==> config.mk <==
export PLATFORM = ihp-sg13g2
export DESIGN_NAME = addr_case_pipe
export DESIGN_NICKNAME = d
export VERILOG_FILES = /design/src/rtl/addr_case_pkg.sv /design/src/rtl/addr_case_pipe_sync_fifo_sa.sv /design/src/rtl/addr_case_pipe.sv
export SDC_FILE = /design/constraint.sdc
export NUM_CORES = 1
export LEC_CHECK = 0
export BUFFER_PORTS_ARGS = -buffer_cell sg13g2_buf_2
export CELL_PAD_IN_SITES_DETAIL_PLACEMENT = 2
export CELL_PAD_IN_SITES_GLOBAL_PLACEMENT = 2
export CORE_MARGIN = 20
export CORE_UTILIZATION = 45
export CTS_CLUSTER_DIAMETER = 40
export DETAILED_ROUTE_END_ITERATION = 7
export PLACE_DENSITY_LB_ADDON = 0.15
export RECOVER_POWER = 100
export SETUP_SLACK_MARGIN = 0.5
export SYNTH_ARGS = -nofsm -noshare
export SYNTH_HDL_FRONTEND = slang
export SYNTH_SLANG_ARGS = --single-unit
==> constraint.sdc <==
create_clock -name sclk -period 2 [get_ports sclk]
set_input_delay 0.1 -clock sclk [delete_from_list [all_inputs] [get_ports sclk]]
set_output_delay 0.1 -clock sclk [all_outputs]
set_load 0.01 [all_outputs]
==> src/rtl/addr_case_pkg.sv <==
// -----------------------------------------------------------------------------
// addr_case_pkg
//
// Shared definitions for the address-keyed case pipeline:
//   - mode_e       : the four data transform modes carried in the low address
//                    bits of every input word.
//   - MODE_LSB/MSB : where the mode field sits inside the address.
//   - ch_width()   : channel-tag width for a given channel count.
//
// Optional feature macro used by users of this package: ADDR_CASE_SAT_CNT_EN.
// -----------------------------------------------------------------------------
package addr_case_pkg;

    // Transform selected by the two low address bits.
    typedef enum logic [1:0] {
        MODE_PASS = 2'd0,
        MODE_SAT  = 2'd1,
        MODE_INV  = 2'd2,
        MODE_SHR  = 2'd3
    } mode_e;

    // Mode field position inside the address word.
    localparam int MODE_LSB = 0;
    localparam int MODE_W   = 2;
    localparam int MODE_MSB = MODE_LSB + MODE_W - 1;

    // Width of the channel tag; a single channel still needs one bit so that
    // the tag vectors never collapse to zero width.
    function automatic int ch_width(input int num_ch);
        return (num_ch < 2) ? 1 : $clog2(num_ch);
    endfunction

endpackage

==> src/rtl/addr_case_pipe_sync_fifo_sa.sv <==
// -----------------------------------------------------------------------------
// sync_fifo_sa
//
// Show-ahead synchronous FIFO. The oldest entry is always presented on
// head_data, so a consumer sees the word in the same cycle that empty drops;
// pop simply retires it. Reusable outside this pipeline.
//
// Parameters:
//   WIDTH : entry width in bits.
//   DEPTH : number of entries; power of 2, at least 2, so pointers wrap
//           naturally.
//
// Ports:
//   sclk      in   clock, rising edge.
//   rst       in   synchronous active-high reset; empties the FIFO.
//   push      in   write push_data at this edge (ignored when full unless a
//                  pop happens in the same cycle).
//   push_data in   WIDTH  entry to write.
//   pop       in   retire the head entry at this edge (ignored when empty).
//   head_data out  WIDTH  oldest entry; reads as zero while empty.
//   empty     out  no entries stored.
//   full      out  DEPTH entries stored.
//   count     out  number of stored entries.
// -----------------------------------------------------------------------------
module sync_fifo_sa #(
    parameter  int WIDTH = 8,
    parameter  int DEPTH = 4,
    localparam int PTRW  = $clog2(DEPTH),
    localparam int CNTW  = $clog2(DEPTH + 1)
) (
    input  logic             sclk,
    input  logic             rst,
    input  logic             push,
    input  logic [WIDTH-1:0] push_data,
    input  logic             pop,
    output logic [WIDTH-1:0] head_data,
    output logic             empty,
    output logic             full,
    output logic [CNTW-1:0]  count
);

    logic [WIDTH-1:0] mem [DEPTH];
    logic [PTRW-1:0]  wr_ptr;
    logic [PTRW-1:0]  rd_ptr;
    logic             do_push;
    logic             do_pop;

    assign empty = (count == '0);
    assign full  = (count == CNTW'(DEPTH));

    // A push into a full FIFO is still safe when the head is leaving in the
    // same cycle: the freed slot is the one the write pointer points at.
    assign do_push = push && (!full || pop);
    assign do_pop  = pop && !empty;

    // Zeroing the head while empty keeps the outputs clean after reset and
    // between bursts, without having to reset the storage array.
    assign head_data = empty ? '0 : mem[rd_ptr];

    // Storage array: written only, never reset.
    always_ff @(posedge sclk) begin
        if (do_push) begin
            mem[wr_ptr] <= push_data;
        end
    end

    // Pointers and occupancy. DEPTH is a power of two, so the pointers wrap
    // modulo DEPTH by plain overflow.
    always_ff @(posedge sclk) begin
        if (rst) begin
            wr_ptr <= '0;
            rd_ptr <= '0;
            count  <= '0;
        end else begin
            if (do_push) begin
                wr_ptr <= wr_ptr + PTRW'(1);
            end
            if (do_pop) begin
                rd_ptr <= rd_ptr + PTRW'(1);
            end
            unique case ({do_push, do_pop})
                2'b10:   count <= count + CNTW'(1);
                2'b01:   count <= count - CNTW'(1);
                default: count <= count;
            endcase
        end
    end

endmodule

==> src/rtl/addr_case_pipe.sv <==
// -----------------------------------------------------------------------------
// addr_case_pipe
//
// Accepts an (address, wide data) stream, decodes a channel tag and a
// transform mode from the address, narrows the data through the selected
// transform in one registered stage and queues the result in a show-ahead
// output FIFO with ready/valid handshakes on both sides.
//
// Address layout: [AW-1 -: CHW] = channel, [1:0] = mode (see addr_case_pkg).
// Modes: PASS = low bits, SAT = clamp to all-ones, INV = inverted low bits,
//        SHR = top DW_OUT bits.
//
// Parameters:
//   DW_IN  : input data width, must exceed DW_OUT.
//   DW_OUT : output data width.
//   AW     : address width.
//   NUM_CH : channel count, power of 2, at least 2.
//   DEPTH  : output FIFO depth, power of 2, at least 2.
//
// Ports:
//   sclk      in   clock, rising edge.
//   rst       in   synchronous active-high reset; drops all buffered words.
//   i_valid   in   input word present.
//   i_ready   out  an input word can be accepted this cycle.
//   i_addr    in   AW      channel / mode address.
//   i_data    in   DW_IN   input word.
//   i_ch_en   in   NUM_CH  per-channel enable, sampled at accept.
//   o_dv      out  output word valid.
//   o_ready   in   downstream accepts the output word.
//   o_data    out  DW_OUT  transformed word.
//   o_ch      out  CHW     channel tag of o_data.
//   o_sat_cnt out  16      saturation event counter (only with the macro
//                          ADDR_CASE_SAT_CNT_EN defined).
//
// Optional feature: define ADDR_CASE_SAT_CNT_EN to add o_sat_cnt, a sticky
// 16-bit count of accepted, enabled SAT-mode words that had to be clamped.
// -----------------------------------------------------------------------------
module addr_case_pipe
    import addr_case_pkg::*;
#(
    parameter  int DW_IN  = 10,
    parameter  int DW_OUT = 8,
    parameter  int AW     = 8,
    parameter  int NUM_CH = 4,
    parameter  int DEPTH  = 4,
    localparam int CHW    = ch_width(NUM_CH)
) (
    input  logic              sclk,
    input  logic              rst,
    input  logic              i_valid,
    output logic              i_ready,
    input  logic [AW-1:0]     i_addr,
    input  logic [DW_IN-1:0]  i_data,
    input  logic [NUM_CH-1:0] i_ch_en,
    output logic              o_dv,
    input  logic              o_ready,
    output logic [DW_OUT-1:0] o_data,
    output logic [CHW-1:0]    o_ch
`ifdef ADDR_CASE_SAT_CNT_EN
   ,output logic [15:0]       o_sat_cnt
`endif
);

    localparam int CNTW  = $clog2(DEPTH + 1);
    localparam int OCCW  = CNTW + 1;
    localparam int SHIFT = DW_IN - DW_OUT;
    localparam int FW    = CHW + DW_OUT;

    // Decoded view of the word currently on the input.
    logic [CHW-1:0]    in_ch;
    mode_e             in_mode;
    logic              in_en;
    logic              sat_hit;
    logic [DW_IN-1:0]  shr_full;
    logic [DW_OUT-1:0] xform;
    logic              accept;

    // Registered compute stage.
    logic              stage_v;
    logic [DW_OUT-1:0] stage_data;
    logic [CHW-1:0]    stage_ch;

    // Output FIFO interface.
    logic [FW-1:0]     fifo_head;
    logic              fifo_empty;
    logic              fifo_full;
    logic [CNTW-1:0]   fifo_count;
    logic              fifo_pop;
    logic [OCCW-1:0]   occupancy;

    // Only the channel and mode fields of the address carry meaning; the
    // remaining bits are deliberately ignored.
    logic              unused_addr;
    assign unused_addr = ^i_addr;

    assign in_ch    = i_addr[AW-1 -: CHW];
    assign in_mode  = mode_e'(i_addr[MODE_MSB:MODE_LSB]);
    assign in_en    = i_ch_en[in_ch];
    // Any set bit above the output width means the value exceeds the
    // largest representable output, i.e. it must be clamped in SAT mode.
    assign sat_hit  = |i_data[DW_IN-1:DW_OUT];
    assign shr_full = i_data >> SHIFT;

    // Transform the incoming word according to its address mode.
    always_comb begin
        xform = i_data[DW_OUT-1:0];
        unique case (in_mode)
            MODE_PASS: xform = i_data[DW_OUT-1:0];
            MODE_SAT:  xform = sat_hit ? '1 : i_data[DW_OUT-1:0];
            MODE_INV:  xform = ~i_data[DW_OUT-1:0];
            MODE_SHR:  xform = shr_full[DW_OUT-1:0];
            default:   xform = i_data[DW_OUT-1:0];
        endcase
    end

    // Input handshake. Room is counted over everything already committed to
    // the FIFO: the stored words plus the one sitting in the compute stage.
    // It does not credit a pop in the same cycle, which keeps i_ready free of
    // any combinational path from o_ready. The explicit full term is implied
    // by the occupancy test and only guards the push path.
    assign occupancy = OCCW'(fifo_count) + OCCW'(stage_v);
    assign i_ready   = !rst && !fifo_full && (occupancy < OCCW'(DEPTH));
    assign accept    = i_valid && i_ready;

    // Compute stage. Words on disabled channels are still accepted (the
    // source is never stalled by them) but never become valid.
    always_ff @(posedge sclk) begin
        if (rst) begin
            stage_v    <= 1'b0;
            stage_data <= '0;
            stage_ch   <= '0;
        end else if (accept) begin
            stage_v    <= in_en;
            stage_data <= xform;
            stage_ch   <= in_ch;
        end else begin
            stage_v    <= 1'b0;
        end
    end

    // Output queue; the head is presented directly on the outputs, so the
    // word and tag stay put while the consumer stalls.
    assign fifo_pop = o_dv && o_ready;

    sync_fifo_sa #(
        .WIDTH (FW),
        .DEPTH (DEPTH)
    ) u_fifo (
        .sclk      (sclk),
        .rst       (rst),
        .push      (stage_v),
        .push_data ({stage_ch, stage_data}),
        .pop       (fifo_pop),
        .head_data (fifo_head),
        .empty     (fifo_empty),
        .full      (fifo_full),
        .count     (fifo_count)
    );

    assign o_dv   = !fifo_empty;
    assign o_ch   = fifo_head[FW-1 -: CHW];
    assign o_data = fifo_head[DW_OUT-1:0];

`ifdef ADDR_CASE_SAT_CNT_EN
    // Clamp event counter: sticks at all-ones rather than wrapping so that a
    // long run never looks like a quiet one.
    always_ff @(posedge sclk) begin
        if (rst) begin
            o_sat_cnt <= '0;
        end else if (accept && in_en && (in_mode == MODE_SAT) && sat_hit
                     && (o_sat_cnt != 16'hFFFF)) begin
            o_sat_cnt <= o_sat_cnt + 16'd1;
        end
    end
`endif

endmodule

==> ihp-sg13g2_excerpts/config.mk <==
# Excerpt of ihp-sg13g2/config.mk
# A value set with ?= is a default, which the design's own settings replace.
export DONT_USE_CELLS += \
sg13g2_lgcp_1 \
sg13g2_sighold \
sg13g2_slgcp_1 \
sg13g2_dfrbp_2
export IO_PLACER_V ?= Metal2
export IO_PLACER_H ?= Metal3
export MIN_ROUTING_LAYER    ?= Metal2
export MAX_ROUTING_LAYER    ?= Metal5
==> ihp-sg13g2_excerpts/tech.lef <==
# Excerpt of ihp-sg13g2/lef/sg13g2_tech.lef
LAYER Metal2
  TYPE ROUTING ;
  DIRECTION VERTICAL ;
  PITCH 0.48 ;
  WIDTH 0.20 ;
END Metal2
LAYER Metal3
  TYPE ROUTING ;
  DIRECTION HORIZONTAL ;
  PITCH 0.42 ;
  WIDTH 0.20 ;
END Metal3
LAYER Metal4
  TYPE ROUTING ;
  DIRECTION VERTICAL ;
  PITCH 0.48 ;
  WIDTH 0.20 ;
END Metal4
LAYER Metal5
  TYPE ROUTING ;
  DIRECTION HORIZONTAL ;
  PITCH 0.42 ;
  WIDTH 0.20 ;
END Metal5
# Excerpt of ihp-sg13g2/lef/sg13g2_stdcell.lef
SITE CoreSite
  CLASS CORE ;
  SIZE 0.48 BY 3.78 ;
END CoreSite
==> ihp-sg13g2_excerpts/setRC.tcl <==
# Excerpt of ihp-sg13g2/setRC.tcl
# Resistance in kohm and capacitance in pF, per um of wire. Final timing uses extracted values instead.
set_layer_rc -layer Metal2 -resistance 2.53519E-03 -capacitance 1.69121E-04
set_layer_rc -layer Metal3 -resistance 1.54329E-03 -capacitance 1.82832E-04
set_layer_rc -layer Metal4 -resistance 6.31424E-04 -capacitance 1.66454E-04
set_layer_rc -layer Metal5 -resistance 6.84051E-04 -capacitance 8.57431E-05
set_wire_rc -signal -resistance 2.07259E-03 -capacitance 1.73072E-04
set_wire_rc -clock -resistance 2.48603E-03 -capacitance 1.44812E-04
==> ihp-sg13g2_excerpts/cells.lib <==
/* Parts of the Liberty data used for synthesis and timing (excerpt, values as in the source). It
   holds, for a selection of cell families, the type with the most instances after synthesis (run
   1). Some cells of the worst setup path after layout (run 1) are included. Delay tables are given
   for some arcs of that path, cut to the rows and columns near its slews and loads. Where several
   tables fit an arc's edges, the slowest sets its delay; tables that set no delay on this path are
   left out. The other tables are samples, cut to their first index points. Other cells, attributes
   and tables are omitted. */
/* ihp-sg13g2/lib/sg13g2_stdcell_typ_1p20V_25C.lib */
library (sg13g2_stdcell_typ_1p20V_25C) {
  delay_model : table_lookup;
  capacitive_load_unit (1,pf);
  leakage_power_unit : "1pW";
  time_unit : "1ns";
  voltage_unit : "1V";
  nom_temperature : 25;
  nom_voltage : 1.2;
  operating_conditions (sg13g2_stdcell_typ_1p20V_25C) {
    process : 1;
    temperature : 25;
    voltage : 1.2;
  }
  power_lut_template (POWER_7x7ds1) {
    variable_1 : input_transition_time;
    variable_2 : total_output_net_capacitance;
  }
  lu_table_template (TIMING_DELAY_7x7ds1) {
    variable_1 : input_net_transition;
    variable_2 : total_output_net_capacitance;
  }
  power_lut_template (passive_POWER_7x1ds1) {
    variable_1 : input_transition_time;
  }
  cell (sg13g2_and2_1) {
    area : 9.072;
    cell_leakage_power : 137.61;
    pin (X) {
      direction : "output";
      function : "(A*B)";
      max_capacitance : 0.3;
      timing () {
        related_pin : "B";
        timing_sense : positive_unate;
        timing_type : combinational;
        cell_fall (TIMING_DELAY_7x7ds1) {
          index_1 ("0.0186, 0.0966, 0.174");
          index_2 ("0.001, 0.0234");
          values ( \
            "0.0614448, 0.117965", \
            "0.0973659, 0.155017", \
            "0.120862, 0.179861" \
          );
        }
      }
    }
    pin (A) {
      direction : "input";
      capacitance : 0.00254256;
    }
    pin (B) {
      direction : "input";
      capacitance : 0.00253612;
    }
  }
  cell (sg13g2_buf_1) {
    area : 7.2576;
    pin (X) {
      direction : "output";
      function : "A";
      max_capacitance : 0.3;
      timing () {
        related_pin : "A";
        timing_sense : positive_unate;
        timing_type : combinational;
        cell_rise (TIMING_DELAY_7x7ds1) {
          index_1 ("0.174, 0.3294");
          index_2 ("0.0648, 0.108, 0.18");
          values ( \
            "0.286279, 0.406452, 0.606907", \
            "0.317797, 0.437829, 0.63809" \
          );
        }
      }
    }
    pin (A) {
      direction : "input";
      capacitance : 0.00226339;
    }
  }
  cell (sg13g2_dfrbpq_1) {
    area : 48.9888;
    cell_leakage_power : 510.516;
    pin (Q) {
      direction : "output";
      function : "IQ";
      max_capacitance : 0.3;
      timing () {
        related_pin : "CLK";
        timing_sense : non_unate;
        timing_type : rising_edge;
        cell_rise (TIMING_DELAY_7x7ds1) {
          index_1 ("0.0186, 0.0966");
          index_2 ("0.039, 0.0648, 0.108");
          values ( \
            "0.264872, 0.336742, 0.456284", \
            "0.303134, 0.374646, 0.494267" \
          );
        }
      }
    }
    pin (CLK) {
      direction : "input";
      capacitance : 0.00276968;
      internal_power () {
        rise_power (passive_POWER_7x1ds1) {
          index_1 ("0.0186, 0.0966");
          values ( \
            "0.0110468, 0.0106605" \
          );
        }
      }
    }
    pin (D) {
      direction : "input";
      capacitance : 0.00141962;
    }
    pin (RESET_B) {
      direction : "input";
      capacitance : 0.00508666;
    }
    ff (IQ,IQN) {
      clear : "RESET_B'";
      clocked_on : "CLK";
      next_state : "D";
    }
  }
  cell (sg13g2_mux2_1) {
    area : 18.144;
    cell_leakage_power : 246.339;
    pin (X) {
      direction : "output";
      function : "(!S*A0)+(S*A1)";
      max_capacitance : 0.3;
      internal_power () {
        related_pin : "S";
        rise_power (POWER_7x7ds1) {
          index_1 ("0.0186, 0.0966");
          index_2 ("0.001, 0.0234, 0.039");
          values ( \
            "0.00907677, 0.00945737, 0.00948487", \
            "0.00898543, 0.00934673, 0.00940513" \
          );
        }
      }
    }
    pin (A0) {
      direction : "input";
      capacitance : 0.00278055;
    }
    pin (A1) {
      direction : "input";
      capacitance : 0.00288461;
    }
    pin (S) {
      direction : "input";
      capacitance : 0.00505031;
    }
  }
  cell (sg13g2_mux4_1) {
    area : 38.1024;
    pin (X) {
      direction : "output";
      function : "(A0*(!S0*!S1))+(A1*(S0*!S1))+(A2*(!S0*S1))+(A3*(S0*S1))";
      max_capacitance : 0.3;
      timing () {
        related_pin : "S0";
        timing_sense : negative_unate;
        timing_type : combinational;
        when : "(A2 * !A3 * S1)";
        cell_fall (TIMING_DELAY_7x7ds1) {
          index_1 ("0.0966, 0.174, 0.3294");
          index_2 ("0.001, 0.0234");
          values ( \
            "0.234428, 0.315231", \
            "0.259685, 0.3404", \
            "0.296848, 0.377372" \
          );
        }
      }
    }
    pin (A0) {
      direction : "input";
      capacitance : 0.0027824;
    }
    pin (A1) {
      direction : "input";
      capacitance : 0.00275974;
    }
    pin (A2) {
      direction : "input";
      capacitance : 0.00278105;
    }
    pin (A3) {
      direction : "input";
      capacitance : 0.00284281;
    }
    pin (S0) {
      direction : "input";
      capacitance : 0.00824878;
    }
    pin (S1) {
      direction : "input";
      capacitance : 0.00501805;
    }
  }
  cell (sg13g2_nor2b_1) {
    area : 9.072;
    cell_leakage_power : 130.258;
    pin (Y) {
      direction : "output";
      function : "!(A+!B_N)";
      max_capacitance : 0.3;
    }
    pin (A) {
      direction : "input";
      capacitance : 0.00292348;
    }
    pin (B_N) {
      direction : "input";
      capacitance : 0.00226593;
    }
  }
  cell (sg13g2_o21ai_1) {
    area : 9.072;
    cell_leakage_power : 126.64;
    pin (Y) {
      direction : "output";
      function : "!((A1+A2)*B1)";
      max_capacitance : 0.3;
    }
    pin (A1) {
      direction : "input";
      capacitance : 0.00337155;
    }
    pin (A2) {
      direction : "input";
      capacitance : 0.0033406;
    }
    pin (B1) {
      direction : "input";
      capacitance : 0.00320963;
    }
  }
}
# Cells and area after synthesis (run 1), for the excerpt's cell types
# synth_cells_by_type
lib_cell	count	area_um2
dfrbpq_1	60	2939.3
mux2_1	41	743.9
o21ai_1	21	190.5
nor2b_1	19	172.4
mux4_1	11	419.1
and2_1	11	99.8
buf_1	7	50.8
other types (21)	70	743.9
total	240	5359.7

# Cell delays on the worst setup path of the routed design (run 1)
# Loads are pin plus wire capacitance. Wire resistance can move a delay away from a plain table lookup.
# layout_path_start
path_type	register to output
launch_clock_arrival_ns	0.3253
# layout_arcs
lib_cell	arc	edge_in_out	wire_delay_in_ns	input_slew_ns	output_load_pF	cell_delay_ns	out_arrival_ns
dfrbpq_1	CLK->Q	rise->rise	0.0000	0.0297	0.0556	0.3155	0.6408
buf_1	A->X	rise->rise	0.0005	0.2295	0.0737	0.3210	0.9623
mux4_1	S0->X	rise->fall	0.0020	0.3036	0.0058	0.3081	1.2724
and2_1	B->X	fall->fall	0.0001	0.0507	0.0032	0.0819	1.3544
buf_1	A->X	fall->fall	0.0000	0.0242	0.0125	0.0834	1.4378
# layout_capture
arrival_ns	1.4380
required_time_ns	1.9000
path_slack_ns	0.4620

==> run_results.csv, run 1 <==
group,metric,value,unit
routing,avgViaCountPerCell,5.511,
routing,first_iter_violations,67,
worst_setup_path,cpMostUsedCell,"buf_1",
yosys,yosysSeqAreaShare,54.84,%
yosys,yosys_warnings,1,
pwr,power.internal,0.002483,W
pwr,p_switching,0.0004568,W
worst_setup_path,cpPeakStageDelay,320,ps
layout,layout-drive-gt1-share,11.33,%
routing,drc,0,
yosys,synth.area.top_cells,"dfrbpq_1, mux2_1, mux4_1, o21ai_1, nor2b_1",
yosys,netlist.area_leader.share,54.84,%
worst_setup_path,crit_end,"o_data[3]",
sta,setup_violations,0,
yosys,syn-instance-count,240,
status,violations,"fanout limit",
global_route,grt_overflow_total,0,
clock_network,clk_pin_slew_worst_paths,30,ps
layout,diodes,0,
die,core_area,11530,um2
worst_setup_path,start_kind,"flip-flop",
global_route,grt_pass1_wl,14650,um
worst_setup_path,worst_r2r_path_depth,6,
routing,routed-via-count,1995,
worst_setup_path,required,1900,ps
layout,nFillCells,678,
place,place_ws,565.5,ps
pwr,seqPwrFrac,61.1,%
worst_setup_path,reg2reg_to,"stage_data[1]",
die,pin_count,38,
place,place_hpwl,6911,um
worst_setup_path,crit_slowest_cell,"dfrbpq_1",
global_route,grt_pass1_vias,2271,
sta,worst_slew_pin_slew,334.5,ps
pwr,pwr-share-comb,6.8,%
pwr,netSwitchingFraction,15.53,%
clock_network,h-tree-depth,4,
clock_network,cts_root_buf,"buf_4",
yosys,synthTopCellsByCount,"dfrbpq_1, mux2_1, o21ai_1, nor2b_1",
die,fp.dieH,149.1,um
routing,wl,9088,um
worst_setup_path,worstReg2RegStart,"u_fifo.count[1]",
worst_setup_path,critPathMaxFanout,6,
yosys,synth_cell_types,28,
place,routabilityCongestion,0.5320,
sta,clock.fmax,650.2,MHz
sta,finalMaxSlewViolations,0,
worst_setup_path,critPathKind,"reg -> out",
routing,dr.pass1.iters,4,
min_path,hold_class,"in -> reg",
pwr,peakVddDrop,0.003764,V
layout,multi_input_area,2175,um2
clock_network,worstSkewPairLatency,330,ps
sta,final.setup.tns,0,ps
yosys,synth.cell_area,5360,um2
layout,final_net_count,386,
yosys,synth_most_common_cell,"dfrbpq_1",
yosys,synth_area_leader_cell,"dfrbpq_1",
routing,wl_per_cell,25.10,um
die,dieArea,22240,um2
clock_network,cts_tree,"done",
place,io_buffer_count,33,
sta,rsz0062_at_grt,"false",
clock_network,cts_made_buffers,17,
worst_setup_path,r2r_slack,520,ps
sta,hold_viol,0,
pwr,p_clk_share,32.0,%
yosys,synth-main-ff-cell,"dfrbpq_1",
sta,drv_fanout,1,
layout,ff_latch_area,2939,um2
die,start_util,46.48,%
routing,ant_nets,0,
yosys,syn-mean-instance-area,22.33,um2
global_route,grt_usage,6.010,%
sta,finalCritPeriodShare,76.90,%
die,rows,28,
die,die_w,149.1,um
sta,fin_skew,4.405,ps
sta,setup_ws,462.0,ps
worst_setup_path,end_kind,"output port",
pwr,p_leak,343.9,nW
clock_network,clock_sinks,60,
die,taps,0,
sta,relSlewSlack,86.66,%
layout,synthToLayoutAreaGrowth,21.26,%
sta,period_needed,1538,ps
job,max-cap-violations,0,
clock_network,cts_max_path_buffers,2,
worst_setup_path,cp_cell_sequence,"buf_1 > mux4_1 > and2_1 > buf_1",
worst_setup_path,cp.arrival,1440,ps
status,outcome,"finished, violations left",
global_route,grt_antenna_before_repair,0,
pwr,powerDensity,452.5,nW/um2
global_route,grt_max_degree,17,
yosys,ys_seq_elements,60,
## cell type report
cell class	count	share of cell area, %
clock buffers	17	6.030
inverters	10	0.8375
tie cells	60	6.700
flip-flops and latches	60	45.23
multi-input cells	154	33.47
repair buffers	57	7.398
clock inverters	4	0.3350
## critical path, delay by kind of cell, from the launching register on
kind	cells	cell delay [ps]
buffers and inverters	2	400
flip-flops	1	320
multiplexers	1	310
AND/OR/NAND/NOR	1	80
## per-stage QoR
step           total power [W]  utilization [%]  std cells  cell area [um2]  hold WS, ps
2_1_floorplan         0.001951                -        299             5788        231.3
3_3_place_gp          0.002001            52.45        335             6049        271.6
3_5_place_dp          0.002010            52.45        335             6049        271.4
4_1_cts               0.002966            56.47        359             6512        21.31
5_1_grt               0.003049            56.36        362             6499        16.92
6_report              0.002941            56.36        362             6499        29.17
## power groups by stage
stage / clock (W) / sequential [W] / combinational (W)
2_1_floorplan: 0 / 0.00179 / 0.000157
4_1_cts: 0.000965 / 0.00180 / 0.000202
3_3_place_gp: 0 / 0.00181 / 0.000191
3_5_place_dp: 0 / 0.00181 / 0.000196
5_1_grt: 0.00102 / 0.00181 / 0.000221
6_report: 0.000942 / 0.00180 / 0.000201
## registers in the layout, indices dropped and copies added (netlist names), named ones only
signal and cells:
stage_ch 2, stage_data 8, stage_v 1, u_fifo.count 3, u_fifo.mem 40, u_fifo.rd_ptr 2
u_fifo.wr_ptr 2
## worst min-delay path by stage
stage,start,end,cells after the start
finish,i_data[0],stage_data[0],3
global route,i_data[0],stage_data[0],3
CTS,i_data[4],stage_data[4],3
detailed placement,rst,u_fifo.count[0],2
global placement,rst,u_fifo.count[0],2
floorplan,i_addr[7],stage_ch[1],1
## cells by family (layout without fill, tap and decap cells)
| group | count (synthesis) | in the layout | synth area share (%) |
|---|---|---|---|
| and+or+nand+nor | 65 | 65 | 11.31 |
| DFF | 60 | 60 | 54.84 |
| muxes | 53 | 53 | 22.07 |
| AOI/OAI and AO/OA | 32 | 32 | 6.229 |
| buffers and inverters | 25 | 88 | 4.333 |
| xor gates and xnor gates | 4 | 4 | 1.083 |
| other | 1 | 60 | 0.1354 |
## repair_timing
action | CTS | global route
setup buffers | 0 | 3
setup endpoints to repair | 0 | 20
hold buffers | 3 | 0
resized for setup | 0 | 1
endpoints found under the hold margin | 5 | 0
## layer usage
layer / part of all wire (%) / track usage, % / routed length, um / vias to the layer above
Metal1: - / - / - / 1102
Metal2: 56 / 15.10 / 5081 / 887
Metal3: 44 / 9.585 / 3957 / 6
Metal4: 0.54 / 0 / 49 / 0
Metal5: 0 / 0 / 0 / -
## cells in the final DEF (no fill, tap or decap), types with 11 or more instances in the layout
master / netlist / routed
tiehi: 1 / 60
buf_2: 3 / 22
inv_1: 10 / 14
and2_1: 11 / 11
buf_8: 3 / 16
dfrbpq_1: 60 / 60
o21ai_1: 21 / 21
mux4_1: 11 / 11
mux2_1: 41 / 41
nor2b_1: 19 / 20
buf_1: 7 / 32
Power figures use the tool's default switching activity.
==> run 2: changes to the inputs <==
--- a/config.mk
+++ b/config.mk
@@ -9,7 +9,7 @@
 export CELL_PAD_IN_SITES_DETAIL_PLACEMENT = 2
 export CELL_PAD_IN_SITES_GLOBAL_PLACEMENT = 2
 export CORE_MARGIN = 20
-export CORE_UTILIZATION = 45
+export CORE_UTILIZATION = 38
 export CTS_CLUSTER_DIAMETER = 40
 export DETAILED_ROUTE_END_ITERATION = 7
 export PLACE_DENSITY_LB_ADDON = 0.15
==> constraint.sdc (replaced) <==
create_clock -name sclk -period 1.4 [get_ports sclk]
set_input_delay 0.07 -clock sclk [delete_from_list [all_inputs] [get_ports sclk]]
set_output_delay 0.07 -clock sclk [all_outputs]
set_load 0.01 [all_outputs]
==> run 2 against run 1 <==
Against the previous run: the flow still finishes with violations (fanout limit); clock power is 57% higher; combinational power rose by 60%; clock skew down 0.87 ps; power up 48%; register-to-register slack worse by 320 ps; critical endpoint is now u_fifo.mem[2][3]; largest cell class unchanged; largest power group unchanged.
==> run_results.csv, run 2 (synthesized netlist as in run 1, its figures left out) <==
group,metric,value,unit
global_route,gr-usage-metal2,14.83,%
worst_setup_path,cp.arrival,1420,ps
pwr,p_clk_share,33.9,%
global_route,grt_overflow_total,0,
global_route,busiest_layer,"Metal2",
worst_setup_path,required,1610,ps
worst_setup_path,cp_top_family,"buffers and inverters",
min_path,worstHoldPathCells,3,
worst_setup_path,crit_slowest_cell,"dfrbpq_1",
layout,diodes,0,
routing,avgViaCountPerCell,5.238,
pwr,p_switching,0.0007019,W
sta,clock.fmax,830.0,MHz
min_path,hold_class,"in -> reg",
pwr,p_leak,435.8,nW
global_route,grt_pass1_vias,2358,
layout,layoutNonFillerInstCount,395,
layout,reg.largest.list,"u_fifo.mem (40), stage_data (8), u_fifo.count (3)",
global_route,grt_util_metal4,0,%
pwr,peakVddDrop,0.009136,V
place,place_area,6086,um2
pwr,netSwitchingFraction,16.07,%
worst_setup_path,worst_r2r_path_depth,8,
worst_setup_path,worstSetupPathDepth,8,
pwr,p_total,0.004367,W
layout,layout-drive-gt1-share,16.71,%
sta,final.setup.tns,0,ps
sta,hold_viol,0,
layout,layout_common_cells,"tiehi, dfrbpq_1, mux2_1",
die,rows,30,
die,dieArea,25200,um2
clock_network,worstSkewPairLatency,330,ps
clock_network,cts_max_path_buffers,2,
place,routabilityCongestion,0.5321,
sta,fin_skew,3.537,ps
routing,ant_nets,0,
worst_setup_path,end_kind,"flip-flop",
worst_setup_path,cpPeakStageDelay,190,ps
clock_network,clock_sinks,60,
die,taps,0,
global_route,grt_max_degree,17,
place,io_buffer_count,33,
layout,largest_reg_flops,40,
clock_network,cts_made_buffers,17,
sta,relSlewSlack,86.54,%
die,core_area,13440,um2
layout,layout_commonest_cell,"tiehi",
routing,dr.pass1.iters,4,
global_route,grt_usage,5.804,%
status,violations,"fanout limit",
job,max-cap-violations,0,
sta,worst_hold_slack,11.11,ps
clock_network,h-tree-depth,4,
clock_network,cts_tree,"done",
routing,dr_wl_metal4,36,um
die,start_util,39.87,%
clock_network,clk_pin_slew_worst_paths,30,ps
worst_setup_path,critical_path_buf_inv_count,4,
layout,synthToLayoutAreaGrowth,31.96,%
worst_setup_path,critPathKind,"reg -> reg",
pwr,pwr-share-comb,7.3,%
sta,worst_slew_pin_slew,337.4,ps
place,place_hpwl,7144,um
worst_setup_path,cp_cell_sequence,"buf_1 > nand2b_1 > o21ai_1 > buf_1 > buf_1 > nor3_2 > buf_8 > mux2_1",
pwr,powerDensity,617.4,nW/um2
status,outcome,"finished, violations left",
routing,wl,10250,um
sta,rsz0062_at_grt,"true",
routing,wl_per_cell,25.94,um
clock_network,cts_root_buf,"buf_4",
worst_setup_path,critPathMaxFanout,6,
global_route,grt_antenna_before_repair,0,
sta,finalMaxSlewViolations,0,
sta,setup_violations,0,
routing,first_iter_violations,84,
routing,routed-via-count,2069,
place,place_inst,338,
layout,final_net_count,408,
worst_setup_path,cpMostUsedCell,"buf_1",
sta,period_needed,1205,ps
routing,drc,0,
routing,wl_metal2,5760,um
layout,regMostFlops,"u_fifo.mem",
worst_setup_path,start_kind,"flip-flop",
die,pin_count,38,
sta,drv_fanout,1,
die,fp.dieH,158.8,um
pwr,seqPwrFrac,58.8,%
pwr,power.internal,0.003664,W
global_route,grt_pass1_wl,16190,um
routing,metal3WireLength,4447,um
global_route,metal3_usage,9.066,%
sta,finalCritPeriodShare,86.06,%
layout,final_area,7073,um2
die,die_w,158.8,um
run 2: path summary, 6_finish.rpt:
kind                                  startpoint          endpoint  slack (ps)
worst min register to register  u_fifo.mem[1][5]  u_fifo.mem[1][5]         320
worst max register to register   u_fifo.count[2]  u_fifo.mem[2][3]         200
worst min-delay path                   i_data[5]     stage_data[5]          10
worst max-delay path             u_fifo.count[2]  u_fifo.mem[2][3]         200
run 2: power groups by stage:
stage          clock network [W]  registers, W  logic [W]
4_1_cts                  0.00150       0.00257   0.000316
5_1_grt                  0.00159       0.00258   0.000352
3_3_place_gp                   0       0.00259   0.000275
3_5_place_dp                   0       0.00259   0.000281
2_1_floorplan                  0       0.00256   0.000225
6_report                 0.00148       0.00257   0.000321
run 2: layer usage:
metal / up-vias / part of all wire, %
Metal5: - / 0
Metal4: 0 / 0.35
Metal3: 9 / 43
Metal2: 910 / 56
Metal1: 1150 / -
run 2: per-stage QoR:
step	setup WS, ps	util, %
3_5_place_dp	143.1	45.26
6_report	195.2	52.60
3_3_place_gp	216.9	45.26
4_1_cts	227.3	52.25
5_1_grt	92.91	52.60
2_1_floorplan	339.0	-
run 2: worst reg2reg max path: cells and delay by family (launching register included):
family,cells,stage delay [ps]
muxes,1,160
and+or+nand+nor,2,210
AOI/OAI and AO/OA,1,70
buffers and inverters,4,470
DFF,1,190
run 2: repair_timing:
| action | in CTS | in global routing |
|---|---|---|
| hold endpoints to repair | 10 | 2 |
| setup endpoints to repair | 69 | 71 |
| pin swaps | 3 | 7 |
| hold buffers | 11 | 2 |
| gates resized for setup | 31 | 11 |
| setup buffers | 8 | 4 |
run 2: final cells by class:
| class | count | area [um2] |
|---|---|---|
| sequential | 60 | 2945 |
| clock inverter | 4 | 21.77 |
| fill | 814 | 6372 |
| timing repair buffer | 79 | 945.3 |
| inverter | 10 | 54.43 |
| multi-input combinational | 154 | 2199 |
| tie | 60 | 435.5 |
| clock buffer | 28 | 471.7 |
==> run 3: changes to the inputs <==
--- a/config.mk
+++ b/config.mk
@@ -8,7 +8,7 @@
 export BUFFER_PORTS_ARGS = -buffer_cell sg13g2_buf_2
 export CELL_PAD_IN_SITES_DETAIL_PLACEMENT = 2
 export CELL_PAD_IN_SITES_GLOBAL_PLACEMENT = 2
-export CORE_MARGIN = 20
+export CORE_MARGIN = 24
 export CORE_UTILIZATION = 38
 export CTS_CLUSTER_DIAMETER = 40
 export DETAILED_ROUTE_END_ITERATION = 7
==> constraint.sdc (replaced) <==
create_clock -name sclk -period 1.4 [get_ports sclk]
set_input_delay 0.07 -clock sclk [delete_from_list [all_inputs] [get_ports sclk]]
set_output_delay 0.07 -clock sclk [all_outputs]
set_load 0.02 [all_outputs]
==> run 3 against run 2 <==
Against the previous run: sequential power about the same; worst setup slack worse by 33 ps; die area up 10%; first-iteration DRC count down 21%; sequential share of layout area fell by 0.55 points; design area up 1.4%; the flow still finishes with violations (fanout limit); global-route usage decreased by 0.37 points.
==> run_results.csv, run 3 (synthesized netlist as in run 1, its figures left out) <==
group,metric,value,unit
layout,nFillCells,782,
job,max-cap-violations,0,
layout,layout_commonest_cell,"tiehi",
die,fp.dieH,166.8,um
worst_setup_path,required,1620,ps
worst_setup_path,cp.arrival,1460,ps
sta,period_needed,1238,ps
routing,drc,0,
layout,regMostFlops,"u_fifo.mem",
worst_setup_path,crit_slowest_cell,"o21ai_1",
die,start_util,39.87,%
clock_network,cts_made_buffers,17,
place,routabilityCongestion,0.5129,
worst_setup_path,cpPeakStageDelay,210,ps
global_route,gr-usage-metal2,13.90,%
sta,finalMaxSlewViolations,0,
status,outcome,"finished, violations left",
clock_network,clk_pin_slew_worst_paths,30,ps
global_route,grt_util_metal4,0,%
routing,routed-via-count,2132,
global_route,metal3_usage,8.435,%
clock_network,cts_max_path_buffers,2,
worst_setup_path,critPathMaxFanout,5,
sta,worst_hold_slack,9.614,ps
global_route,grt_max_degree,17,
die,dieArea,27810,um2
routing,avgViaCountPerCell,5.317,
routing,dr.pass1.iters,4,
global_route,grt_pass1_vias,2487,
worst_setup_path,end_kind,"flip-flop",
sta,relSlewSlack,90.64,%
pwr,peakVddDrop,0.01840,V
worst_setup_path,worstReg2RegStart,"u_fifo.count[0]",
sta,fin_skew,6.556,ps
clock_network,h-tree-depth,4,
status,violations,"fanout limit",
min_path,hold_start,"i_data[4]",
pwr,powerDensity,613.7,nW/um2
routing,wl_per_cell,26.61,um
layout,ff_latch_area,2947,um2
layout,largest_reg_flops,40,
min_path,hold_class,"in -> reg",
worst_setup_path,critPathKind,"reg -> reg",
sta,hold_viol,0,
sta,clock.fmax,807.7,MHz
layout,synthToLayoutAreaGrowth,33.82,%
worst_setup_path,critical_path_buf_inv_count,2,
die,die_w,166.8,um
die,rows,30,
layout,final_net_count,414,
worst_setup_path,r2r_slack,160,ps
place,place_ws,208.4,ps
sta,final.setup.tns,0,ps
layout,layout_common_cells,"tiehi, dfrbpq_1, buf_1",
routing,wl,10670,um
clock_network,cts_root_buf,"buf_4",
clock_network,worstSkewPairLatency,340,ps
worst_setup_path,cp_top_family,"simple AND/OR/NAND/NOR gates",
layout,reg.largest.list,"u_fifo.mem (40), stage_data (8), u_fifo.count (3)",
global_route,grt_overflow_total,0,
worst_setup_path,critPathLaunch,"u_fifo.count[0]",
die,pin_count,38,
global_route,busiest_layer,"Metal2",
routing,ant_nets,0,
sta,setup_violations,0,
worst_setup_path,start_kind,"flip-flop",
place,place_hpwl,7299,um
layout,layoutNonFillerInstCount,401,
routing,first_iter_violations,66,
place,place_inst,339,
sta,worst_slew_pin_slew,234.7,ps
sta,setup_ws,161.9,ps
global_route,grt_antenna_before_repair,0,
global_route,grt_usage,5.433,%
sta,drv_fanout,1,
sta,finalCritPeriodShare,88.43,%
global_route,grt_pass1_wl,16830,um
pwr,p_leak,437.5,nW
layout,layout-drive-gt1-share,18.45,%
die,core_area,13440,um2
sta,rsz0062_at_grt,"true",
worst_setup_path,cp_cell_sequence,"buf_8 > or2_1 > o21ai_1 > nand3b_1 > buf_1 > mux2_2",
layout,multi_input_area,2212,um2
die,taps,0,
clock_network,cts_tree,"done",
clock_network,clock_sinks,60,
place,io_buffer_count,33,
layout,diodes,0,
==> run 3: worst min-delay path: stages <==
cell	delay, ps
buf_2	70
o21ai_1	100
a221oi_1	60
==> run 3: final timing paths <==
| check | endpoint | depth (start not counted) |
|---|---|---|
| min reg2reg | u_fifo.wr_ptr[1] | 2 |
| max reg2reg | u_fifo.mem[1][0] | 6 |
| max | u_fifo.mem[1][0] | 6 |
| min | stage_data[4] | 3 |
==> run 3: timing repair <==
| action | 4_1_cts | 5_1_grt |
|---|---|---|
| hold endpoints to repair | 17 | 0 |
| setup endpoints to repair | 68 | 72 |
| setup buffers | 16 | 4 |
| hold buffers | 10 | 0 |
| pin swaps | 7 | 12 |
| gates cloned | 0 | 0 |
| resized for setup | 43 | 21 |
==> run 3: per-layer routing <==
metal   routed length [um]  vias to the layer above
Metal1                   -                     1162
Metal2                6010                      964
Metal3                4632                        6
Metal4                  27                        0
Metal5                   0                        -
==> run 3: report_power, final <==
group	internal, W	switching [W]	total, W
registers	0.00251	0.0000621	0.00257
logic	0.000210	0.000129	0.000339
clock network	0.000957	0.000539	0.00150
==> run 3: through the flow <==
| step | utilization [%] | total power (W) | cell area (um2) |
|---|---|---|---|
| global route | 53.35 | 0.004571 | 7172 |
| floorplan | - | 0.002790 | 5792 |
| finish | 53.35 | 0.004402 | 7172 |
| CTS | 53.13 | 0.004431 | 7143 |
| detailed placement | 45.43 | 0.002878 | 6107 |
| global placement | 45.43 | 0.002867 | 6107 |
==> run 3: layout make-up <==
type                       count  area share [%]
sequential                    60           41.08
multi-input combinational    154           30.84
timing repair buffer          85           14.37
clock buffer                  28           6.577
tie                           60           6.071
inverter                      10          0.7589
clock inverter                 4          0.3036
